### config.mk
export PLATFORM = ihp-sg13g2
export DESIGN_NAME = sram_bus_arbiter
export DESIGN_NICKNAME = d
export VERILOG_FILES = /design/src/rtl/bus_pkg.sv /design/src/rtl/sram_owner_fifo.sv /design/src/rtl/sram_bus_arbiter.sv
export SDC_FILE = /design/constraint.sdc
export NUM_CORES = 1
export LEC_CHECK = 0
export ABC_AREA = 1
export ABC_CLOCK_PERIOD_IN_PS = 1800
export BUFFER_PORTS_ARGS = -buffer_cell sg13g2_buf_2
export CELL_PAD_IN_SITES_DETAIL_PLACEMENT = 1
export CELL_PAD_IN_SITES_GLOBAL_PLACEMENT = 2
export CORE_ASPECT_RATIO = 0.9
export CORE_MARGIN = 18
export CORE_UTILIZATION = 16
export CTS_CLUSTER_DIAMETER = 80
export DETAILED_ROUTE_END_ITERATION = 10
export GPL_TIMING_DRIVEN = 0
export HOLD_SLACK_MARGIN = 0.08
export PLACE_DENSITY = 0.95
export SLEW_MARGIN = 20
export SYNTH_ARGS = -nofsm -noshare
export SYNTH_HDL_FRONTEND = slang
export SYNTH_HIERARCHICAL = 1
export SYNTH_SLANG_ARGS = --single-unit
### constraint.sdc
create_clock -name clk -period 1.8 [get_ports clk]
set_input_delay 0.09 -clock clk [delete_from_list [all_inputs] [get_ports clk]]
set_output_delay 0.09 -clock clk [all_outputs]
set_load 0.03 [all_outputs]
### src/rtl/bus_pkg.sv
// Shared definitions for the SRAM-like bus arbiter slice.
//   bus_owner_t : which master owns a request/response (1 bit, stored in the owner FIFO)
//   SIZE_*      : encodings of the 2-bit transfer size field
//   bus_req_t   : request fields that travel with req (wr/size/addr/wdata)
package bus_pkg;

    typedef enum logic {
        OWNER_INST = 1'b0,
        OWNER_DATA = 1'b1
    } bus_owner_t;

    localparam logic [1:0] SIZE_BYTE = 2'd0;
    localparam logic [1:0] SIZE_HALF = 2'd1;
    localparam logic [1:0] SIZE_WORD = 2'd2;

    typedef struct packed {
        logic        wr;
        logic [1:0]  size;
        logic [31:0] addr;
        logic [31:0] wdata;
    } bus_req_t;

endpackage

### src/rtl/sram_owner_fifo.sv
// In-order record of which master issued each accepted-but-unanswered request.
// Ports:
//   clk, rst        clock, asynchronous active-low reset (clears all entries)
//   push, push_id   record a newly accepted request and its owner
//   pop             retire the oldest entry (a slave response arrived)
//   head_id         owner of the oldest outstanding request
//   full, empty     occupancy flags
module sram_owner_fifo
    import bus_pkg::*;
#(
    parameter int DEPTH = 4
) (
    input  logic       clk,
    input  logic       rst,
    input  logic       push,
    input  bus_owner_t push_id,
    input  logic       pop,
    output bus_owner_t head_id,
    output logic       full,
    output logic       empty
);

    localparam int PTR_W = (DEPTH > 1) ? $clog2(DEPTH) : 1;
    localparam logic [PTR_W:0] FULL_CNT = (PTR_W + 1)'(DEPTH);

    logic [DEPTH-1:0] mem;
    logic [PTR_W-1:0] wr_ptr;
    logic [PTR_W-1:0] rd_ptr;
    logic [PTR_W:0]   count;
    logic             do_push;
    logic             do_pop;

    assign empty   = (count == '0);
    assign full    = (count == FULL_CNT);
    assign head_id = bus_owner_t'(mem[rd_ptr]);

    // A pop on an empty FIFO is a slave error and is ignored. A push that
    // coincides with such a pop is dropped too, so the occupancy stays at
    // zero (the response is treated as having consumed that request).
    // When full, a push is only taken alongside a real pop.
    assign do_pop  = pop & ~empty;
    assign do_push = push & ~(pop & empty) & (~full | do_pop);

    // DEPTH is a power of two, so the pointers wrap by natural overflow.
    always_ff @(posedge clk or negedge rst) begin
        if (!rst) begin
            mem    <= '0;
            wr_ptr <= '0;
            rd_ptr <= '0;
            count  <= '0;
        end else begin
            if (do_push) begin
                mem[wr_ptr] <= push_id;
                wr_ptr      <= wr_ptr + 1'b1;
            end
            if (do_pop)
                rd_ptr <= rd_ptr + 1'b1;
            case ({do_push, do_pop})
                2'b10:   count <= count + 1'b1;
                2'b01:   count <= count - 1'b1;
                default: count <= count;
            endcase
        end
    end

endmodule

### src/rtl/sram_bus_arbiter.sv
// Two-master arbiter in front of one SRAM-like slave port.
//   M0 = instruction fetch (inst_*), M1 = memory stage (data_*).
//   M1 wins fixed priority; a request the slave has not yet accepted locks the
//   grant so the slave sees stable fields. Accepted requests are logged in an
//   owner FIFO and each in-order slave response is steered back to its issuer.
// Ports:
//   clk, rst                         clock, asynchronous active-low reset
//   inst_req/wr/size/addr/wdata      M0 request; inst_addr_ok/data_ok/rdata back
//   data_req/wr/size/addr/wdata      M1 request; data_addr_ok/data_ok/rdata back
//   s_req/wr/size/addr/wdata         request to slave
//   s_addr_ok, s_data_ok, s_rdata    slave handshakes and read data
module sram_bus_arbiter
    import bus_pkg::*;
#(
    parameter int OUTSTANDING = 4   // power of two, >= 2
) (
    input  logic        clk,
    input  logic        rst,

    input  logic        inst_req,
    input  logic        inst_wr,
    input  logic [1:0]  inst_size,
    input  logic [31:0] inst_addr,
    input  logic [31:0] inst_wdata,
    output logic        inst_addr_ok,
    output logic        inst_data_ok,
    output logic [31:0] inst_rdata,

    input  logic        data_req,
    input  logic        data_wr,
    input  logic [1:0]  data_size,
    input  logic [31:0] data_addr,
    input  logic [31:0] data_wdata,
    output logic        data_addr_ok,
    output logic        data_data_ok,
    output logic [31:0] data_rdata,

    output logic        s_req,
    output logic        s_wr,
    output logic [1:0]  s_size,
    output logic [31:0] s_addr,
    output logic [31:0] s_wdata,
    input  logic        s_addr_ok,
    input  logic        s_data_ok,
    input  logic [31:0] s_rdata
);

    logic       locked;
    bus_owner_t lock_owner;
    logic       grant_valid;
    bus_owner_t grant;
    logic       sel_data;
    bus_req_t   inst_fields;
    bus_req_t   data_fields;
    bus_req_t   s_fields;
    logic       fifo_push;
    logic       fifo_full;
    logic       fifo_empty;
    bus_owner_t head_id;

    // Grant: a pending (unaccepted) request keeps the bus; otherwise M1 first.
    always_comb begin
        grant_valid = 1'b0;
        grant       = OWNER_INST;
        if (locked) begin
            grant_valid = 1'b1;
            grant       = lock_owner;
        end else if (data_req) begin
            grant_valid = 1'b1;
            grant       = OWNER_DATA;
        end else if (inst_req) begin
            grant_valid = 1'b1;
            grant       = OWNER_INST;
        end
    end

    // rst gates the outputs combinationally so an asserted reset silences the
    // slave request and acks immediately, not at the next edge.
    assign s_req    = rst & grant_valid & ~fifo_full;
    assign sel_data = rst & grant_valid & (grant == OWNER_DATA);

    assign inst_fields = '{wr: inst_wr, size: inst_size, addr: inst_addr, wdata: inst_wdata};
    assign data_fields = '{wr: data_wr, size: data_size, addr: data_addr, wdata: data_wdata};
    assign s_fields    = sel_data ? data_fields : inst_fields;

    assign s_wr    = s_fields.wr;
    assign s_size  = s_fields.size;
    assign s_addr  = s_fields.addr;
    assign s_wdata = s_fields.wdata;

    // Zero-latency forwarding of the slave's address acceptance.
    assign fifo_push    = s_req & s_addr_ok;
    assign inst_addr_ok = fifo_push & (grant == OWNER_INST);
    assign data_addr_ok = fifo_push & (grant == OWNER_DATA);

    // Lock only when a forwarded request stalls; a full-FIFO stall has
    // s_req=0 and therefore never locks.
    always_ff @(posedge clk or negedge rst) begin
        if (!rst) begin
            locked     <= 1'b0;
            lock_owner <= OWNER_INST;
        end else begin
            locked <= s_req & ~s_addr_ok;
            if (s_req && !s_addr_ok)
                lock_owner <= grant;
        end
    end

    sram_owner_fifo #(
        .DEPTH (OUTSTANDING)
    ) u_owner_fifo (
        .clk     (clk),
        .rst     (rst),
        .push    (fifo_push),
        .push_id (grant),
        .pop     (s_data_ok),
        .head_id (head_id),
        .full    (fifo_full),
        .empty   (fifo_empty)
    );

    // Responses return in order; a response with nothing outstanding is dropped.
    assign inst_data_ok = rst & s_data_ok & ~fifo_empty & (head_id == OWNER_INST);
    assign data_data_ok = rst & s_data_ok & ~fifo_empty & (head_id == OWNER_DATA);
    assign inst_rdata   = s_rdata;
    assign data_rdata   = s_rdata;

`ifndef SYNTHESIS
    a_no_orphan_resp : assert property (@(posedge clk) disable iff (!rst)
        (rst && s_data_ok) |-> !fifo_empty)
        else $error("slave data_ok with no outstanding request");

    a_inst_req_held : assert property (@(posedge clk) disable iff (!rst)
        (rst && inst_req && !inst_addr_ok) |=> (!rst || inst_req))
        else $error("inst_req dropped before inst_addr_ok");

    a_data_req_held : assert property (@(posedge clk) disable iff (!rst)
        (rst && data_req && !data_addr_ok) |=> (!rst || data_req))
        else $error("data_req dropped before data_addr_ok");

    a_size_legal : assert property (@(posedge clk) disable iff (!rst)
        (rst && s_req) |-> (s_size <= SIZE_WORD))
        else $error("illegal transfer size");
`endif

endmodule

==> impl_metrics.ini, run 1 <==
[setup_path]
worst-endpoint-required_ps = 1710
cp-start-kind = flop
cp_data_arrival_time_ps = 1490
crit_top_cell = buf_2
critPathMaxStageDelay_ps = 170
path_max_fanout = 8
crit_path_end_kind = output pin
crit_chain = nor2_1 > a21oi_1 > buf_2 > buf_2 > nand2_2 > buf_8 > buf_2 > buf_8 > buf_2 > nand2_1 > nand2_1 > buf_2
critPathKind = flop to output pin
critical-path-slowest-cell = dfrbpq_1

[cells_and_area]
nFillCells = 1868
register_area_sq_um = 637
final_util_pct = 28.9
syn2layout_area_growth_pct = 76.3
multi_input_area_sq_um = 2160
drive_gt1_share_pct = 44.1
nNetsFinal = 865
n_antenna_cell = 0

[sta]
finalHoldViolCount = 0
finalCritPeriodShare_pct = 87.8
clock_skew_ps = 0.907
clock.fmax_ghz = 0.633
worst_pin_slew_ps = 202
rsz0062_at_grt = no
drv_fanout = 0
period_needed_ps = 1580
whs_ps = 178
max_slew_margin_pct = 91.9
maxSlewViolCount = 0
setup_viol = 0

[global_routing]
grt_pass1_wl_mm = 27.8
grt_overflow = 0
track_usage_pct = 7.10
grt_antenna_before_repair = 0
first_global_vias = 3607
grt_max_degree = 9

[floorplanning]
initial_core_util_pct = 16.4
coreArea_sq_um = 22200
pin_count = 308
rows = 37
die_w_um = 195
num_tap_cells = 0
dieArea_sq_um = 34900
die_height_um = 179

[power_and_ir_drop]
p_seq_share_pct = 31.6
intPower_w = 0.00117
power.leakage_nw = 942
pwr-share-comb_pct = 58.7
switching_share_pct = 42.5
ir_drop_mv = 7.06
cellPowerDensity_nw_per_um2 = 317
clockPowerShare_pct = 9.8
p_sw_w = 0.000863

[route]
via_per_inst = 4.69
dr.pass1.iters = 4
ant_nets = 0
vias = 3244
drc = 0
drt-total-wl_mm = 19.5
drt_iter0_drc = 110
routed_wire_length_per_instance_um = 28.2

[yosys]
ys_seq_area_share_pct = 17.5
syn-cell-area_sq_um = 3640
yosys.area.top_type = nand2_1
yosysUniqueCellTypes = 20
synth_fp_nets = 559
synth_seq_cells = 13
ys_warn_count = 4
netlist_instances = 387
syn_area_per_cell_sq_um = 9.40
synth_top_cells_by_area = nand2_1 32%, nand3_1 18%, dfrbpq_1 18%
yosysTopAreaCellShare_pct = 31.9

[clock_network]
cts_sinks = 13
clk_latency_ps = 130
cts_max_level = 1
cts_hold_buf = 0
cts_buffer_depth = 2
clk_pin_slew_ps = 30
cts_tree = built
cts_made_buffers = 3
clockRootBuffer = buf_8

[placement]
gp_congestion = 0.633
hpwl_mm = 18.0
io_buffer_count = 275

[min_path]
hp-class = input pin to flop

[outcome]
status = finished, final reports clean

[job]
max_cap_viol_count = 0
## metrics by stage
stage                     area [sq um]  cells  worst slack [ps]  setup TNS (ps)  power, W
after global routing              6410    692              19.2               0   0.00218
final                             6410    692               220               0   0.00203
after CTS                         6400    692              30.6               0   0.00205
after detailed placement          6320    688              -116            -502   0.00184
after global placement            6130    662               204               0   0.00179
after floorplan                   3640    387               306               0   0.00135
## cells by family after synthesis
group	synth area share, %
AND/OR/NAND/NOR	55.0
buffers and inverters	23.1
flip-flops	17.5
AO/OA/AOI/OAI	2.04
XOR/XNOR	2.40
## Yosys cell counts
| master | instances |
|---|---|
| dfrbpq_1 | 13 |
| inv_4 | 1 |
| buf_2 | 7 |
| nor2_1 | 7 |
| a21oi_1 | 5 |
| xor2_1 | 1 |
| inv_1 | 19 |
| buf_1 | 76 |
| xnor2_1 | 5 |
| o21ai_1 | 2 |
| buf_8 | 4 |
| nor2b_1 | 2 |
| nand3_1 | 74 |
| buf_4 | 1 |
| a22oi_1 | 1 |
| nor4_1 | 2 |
| nor2_2 | 1 |
| nand2_1 | 160 |
| nand2_2 | 5 |
| nand4_1 | 1 |
## registers in the layout (all words and copies together) (netlist names)
register and cells:
locked 1, u_owner_fifo/rd_ptr 2, u_owner_fifo/count 3, lock_owner 1, u_owner_fifo/wr_ptr 2, u_owner_fifo/mem 4
## path summary, 6_finish.rpt
path	start	to	slack (ps)	cells after the start
max in group asynchronous	rst	u_owner_fifo/wr_ptr[1]	1450	2
max	locked	s_addr[4]	220	12
min reg2reg	u_owner_fifo/mem[3]	u_owner_fifo/mem[3]	290	2
max reg2reg	u_owner_fifo/count[0]	u_owner_fifo/mem[0]	240	17
min	s_addr_ok	lock_owner	180	4
min in group asynchronous	rst	u_owner_fifo/mem[1]	290	2
## per-layer routing
layer | GRT usage (%) | vias to the layer above | routed length, um
Metal2 | 17.0 | 1455 | 10300
Metal3 | 12.0 | 20 | 9100
Metal1 | - | 1769 | -
Metal5 | 0 | - | 0
Metal4 | 0.0263 | 0 | 156
## layout by cell type, fill, tap and decap left out
| cell | synthesis | final |
|---|---|---|
| a22oi_1 | 1 | 1 |
| o21ai_1 | 2 | 2 |
| buf_1 | 76 | 95 |
| inv_4 | 1 | 1 |
| nand3_1 | 74 | 74 |
| buf_2 | 7 | 289 |
| dfrbpq_1 | 13 | 13 |
| inv_1 | 19 | 20 |
| nor2b_1 | 2 | 2 |
| nand2_2 | 5 | 6 |
| xor2_1 | 1 | 1 |
| xnor2_1 | 5 | 5 |
| buf_4 | 1 | 1 |
| buf_8 | 4 | 7 |
| nor2_2 | 1 | 1 |
| nand4_1 | 1 | 1 |
| nor4_1 | 2 | 2 |
| nand2_1 | 160 | 159 |
| nor2_1 | 7 | 7 |
| a21oi_1 | 5 | 5 |
## cell type report
cell class | count | area share (%)
Buffer | 88 | 11.3
Sequential cell | 13 | 9.93
Clock buffer | 3 | 1.10
Inverter | 20 | 1.78
Clock inverter | 1 | 0.0849
Multi-Input combinational cell | 266 | 33.8
Timing Repair Buffer | 301 | 42.0
## power groups by stage
stage | sequential, W | clock (W) | combinational, W
2_1_floorplan | 0.000626 | 0 | 0.000725
3_3_place_gp | 0.000642 | 0 | 0.00114
3_5_place_dp | 0.000646 | 0 | 0.00120
4_1_cts | 0.000643 | 0.000203 | 0.00120
5_1_grt | 0.000655 | 0.000216 | 0.00131
6_report | 0.000641 | 0.000198 | 0.00119
## what timing repair did
action | 4_1_cts | 5_1_grt
setup buffers | 0 | 0
resized for setup | 1 | 7
endpoints found under the setup margin | 24 | 29
cloned | 0 | 0
## worst max-delay path, delay by kind of cell, from the launching register on
family	cells	cell delay, ps
AOI/OAI and AO/OA	1	60
and+or+nand+nor	4	310
DFF	1	170
buffers and inverters	7	820
No activity file was read; power rests on OpenSTA's default activity.
==> run 2: changes to the inputs <==
--- a/config.mk
+++ b/config.mk
@@ -13,6 +13,7 @@
 export CORE_ASPECT_RATIO = 0.9
 export CORE_MARGIN = 18
 export CORE_UTILIZATION = 16
+export CTS_BUF_LIST = sg13g2_buf_16
 export CTS_CLUSTER_DIAMETER = 80
 export DETAILED_ROUTE_END_ITERATION = 10
 export GPL_TIMING_DRIVEN = 0
==> run 2 against run 1 <==
  * Register-to-register slack about the same
  * Global-route usage about the same
  * Fmax down 2.9%
  * First-iteration DRC count down 3.6%
  * Clock-buffer cell count unchanged
  * Clock skew down 0.64 ps
  * Final cell count unchanged
  * Design area up 0.99%
  * Setup slack worse by 47 ps
  * Combinational power about the same
  * Core utilization up 0.29 points
  * Clock power up 66%
  * Critical endpoint is now s_addr[31]
==> impl_metrics.ini, run 2 (synthesis results as in run 1) <==
[outcome]
status = finished, final reports clean

[global_routing]
grt_pass1_wl_mm = 27.8
track_usage_pct = 7.10
first_global_vias = 3613
grt_overflow = 0
grt_antenna_before_repair = 0
grt_max_degree = 9

[cells_and_area]
top_register = u_owner_fifo/mem
layout_common_cells = 288 x buf_2, 159 x nand2_1, 96 x buf_1
drive_gt1_share_pct = 43.9
final_common_cell = buf_2
fin_cells = 692
reg.largest.list = u_owner_fifo/mem (4), u_owner_fifo/count (3)
n_antenna_cell = 0
syn2layout_area_growth_pct = 78.1
nFillCells = 1858
largest_reg_flops = 4
nNetsFinal = 865

[min_path]
holdPathEnd = lock_owner
hp-class = input pin to flop
min_from = s_addr_ok
holdPathStages = 4

[placement]
gp_congestion = 0.633
place_inst = 688
io_buffer_count = 275
hpwl_mm = 18.0

[route]
drt-total-wl_mm = 19.5
via_per_inst = 4.67
vias = 3235
routed_wire_length_per_instance_um = 28.2
drc = 0
dr.pass1.iters = 4
ant_nets = 0
drt_iter0_drc = 106

[clock_network]
clk_latency_ps = 120
cts_max_level = 1
cts_tree = built
clk_pin_slew_ps = 20
cts_buffer_depth = 2
cts_hold_buf = 0
post-cts-setup-buffer-count = 0
cts_sinks = 13
cts_made_buffers = 3
clockRootBuffer = buf_16

[floorplanning]
die_w_um = 195
pin_count = 308
dieArea_sq_um = 34900
coreArea_sq_um = 22200
initial_core_util_pct = 16.4
rows = 37
die_height_um = 179
num_tap_cells = 0

[setup_path]
crit_path_end_kind = output pin
crit_chain = nor2_1 > a21oi_1 > buf_2 > buf_2 > nand2_2 > buf_8 > buf_2 > buf_8 > buf_1 > nand2_1 > nand2_1 > buf_2
worst-endpoint-required_ps = 1710
path_max_fanout = 8
critical-path-slowest-cell = dfrbpq_1
critPathKind = flop to output pin
worst-r2r-setup-slack_ps = 240
cp-start-kind = flop
cp_data_arrival_time_ps = 1540
critPathMaxStageDelay_ps = 170
timing.rr.end = u_owner_fifo/mem[0]
r2r_start = u_owner_fifo/count[1]
r2r_cells = 17
crit_top_cell = buf_2

[sta]
max_slew_margin_pct = 91.9
setup_viol = 0
clock.fmax_ghz = 0.615
worst_pin_slew_ps = 202
clock_skew_ps = 0.262
tns_ps = 0
drv_fanout = 0
maxSlewViolCount = 0
finalCritPeriodShare_pct = 90.4
finalHoldViolCount = 0
period_needed_ps = 1630
rsz0062_at_grt = no

[job]
max_cap_viol_count = 0

[power_and_ir_drop]
ir_drop_mv = 5.81
cellPowerDensity_nw_per_um2 = 334
power.leakage_nw = 941
run 2: changes by cell type in the layout (fill, tap and decap cells not counted):
cell and delta:
buf_8 -3, buf_2 -1, buf_1 +1, buf_16 +3
run 2: worst max-delay path by stage:
stage	start	to	slack, ps	cells past startpoint
finish	locked	s_addr[31]	170	12
floorplan	u_owner_fifo/count[1]	u_owner_fifo/wr_ptr[1]	310	16
detailed placement	rst	u_owner_fifo/mem[0]	-120	16
global route	locked	s_addr[31]	7	12
CTS	rst	u_owner_fifo/mem[0]	20	16
global placement	rst	u_owner_fifo/mem[2]	200	14
run 2: repair_timing:
item                                    in CTS  in global routing
gates cloned                                 0                  0
gates resized for setup                      1                  6
endpoints found under the setup margin      24                 29
run 2: critical path, delay by kind of cell (launching register included):
family | cells | cell delay [ps]
buffers and inverters | 7 | 870
AND/OR/NAND/NOR | 4 | 330
flip-flops | 1 | 170
AO/OA/AOI/OAI | 1 | 60
run 2: routing by layer:
layer	wire length, um	GRT usage (%)
Metal3	9070	12.0
Metal2	10300	17.1
Metal5	0	0
Metal4	130	0.0263
run 2: power by group:
group	switching (W)	internal (W)
Clock	0.0000832	0.000244
Combinational	0.000727	0.000464
Sequential	0.0000653	0.000577
run 2: cell type report:
class	count	area [sq um]	area share [%]
clock inverters	1	5.44	0.0841
flip-flops and latches	13	637	9.83
clock buffers	3	136	2.10
inverters	20	114	1.77
multi-input cells	266	2160	33.4
plain buffers	88	724	11.2
repair buffers	301	2690	41.6
run 2: stage by stage:
step | power [W] | util, % | setup slack, ps | cell area [sq um] | hold WS (ps)
after detailed placement | 0.00184 | 28.5 | -116 | 6320 | 288
after global routing | 0.00232 | 29.2 | 7.49 | 6480 | 207
after floorplan | 0.00135 | - | 306 | 3640 | 187
after CTS | 0.00218 | 29.2 | 21.9 | 6460 | 180
final | 0.00216 | 29.2 | 173 | 6480 | 187
after global placement | 0.00179 | 27.7 | 204 | 6130 | 280
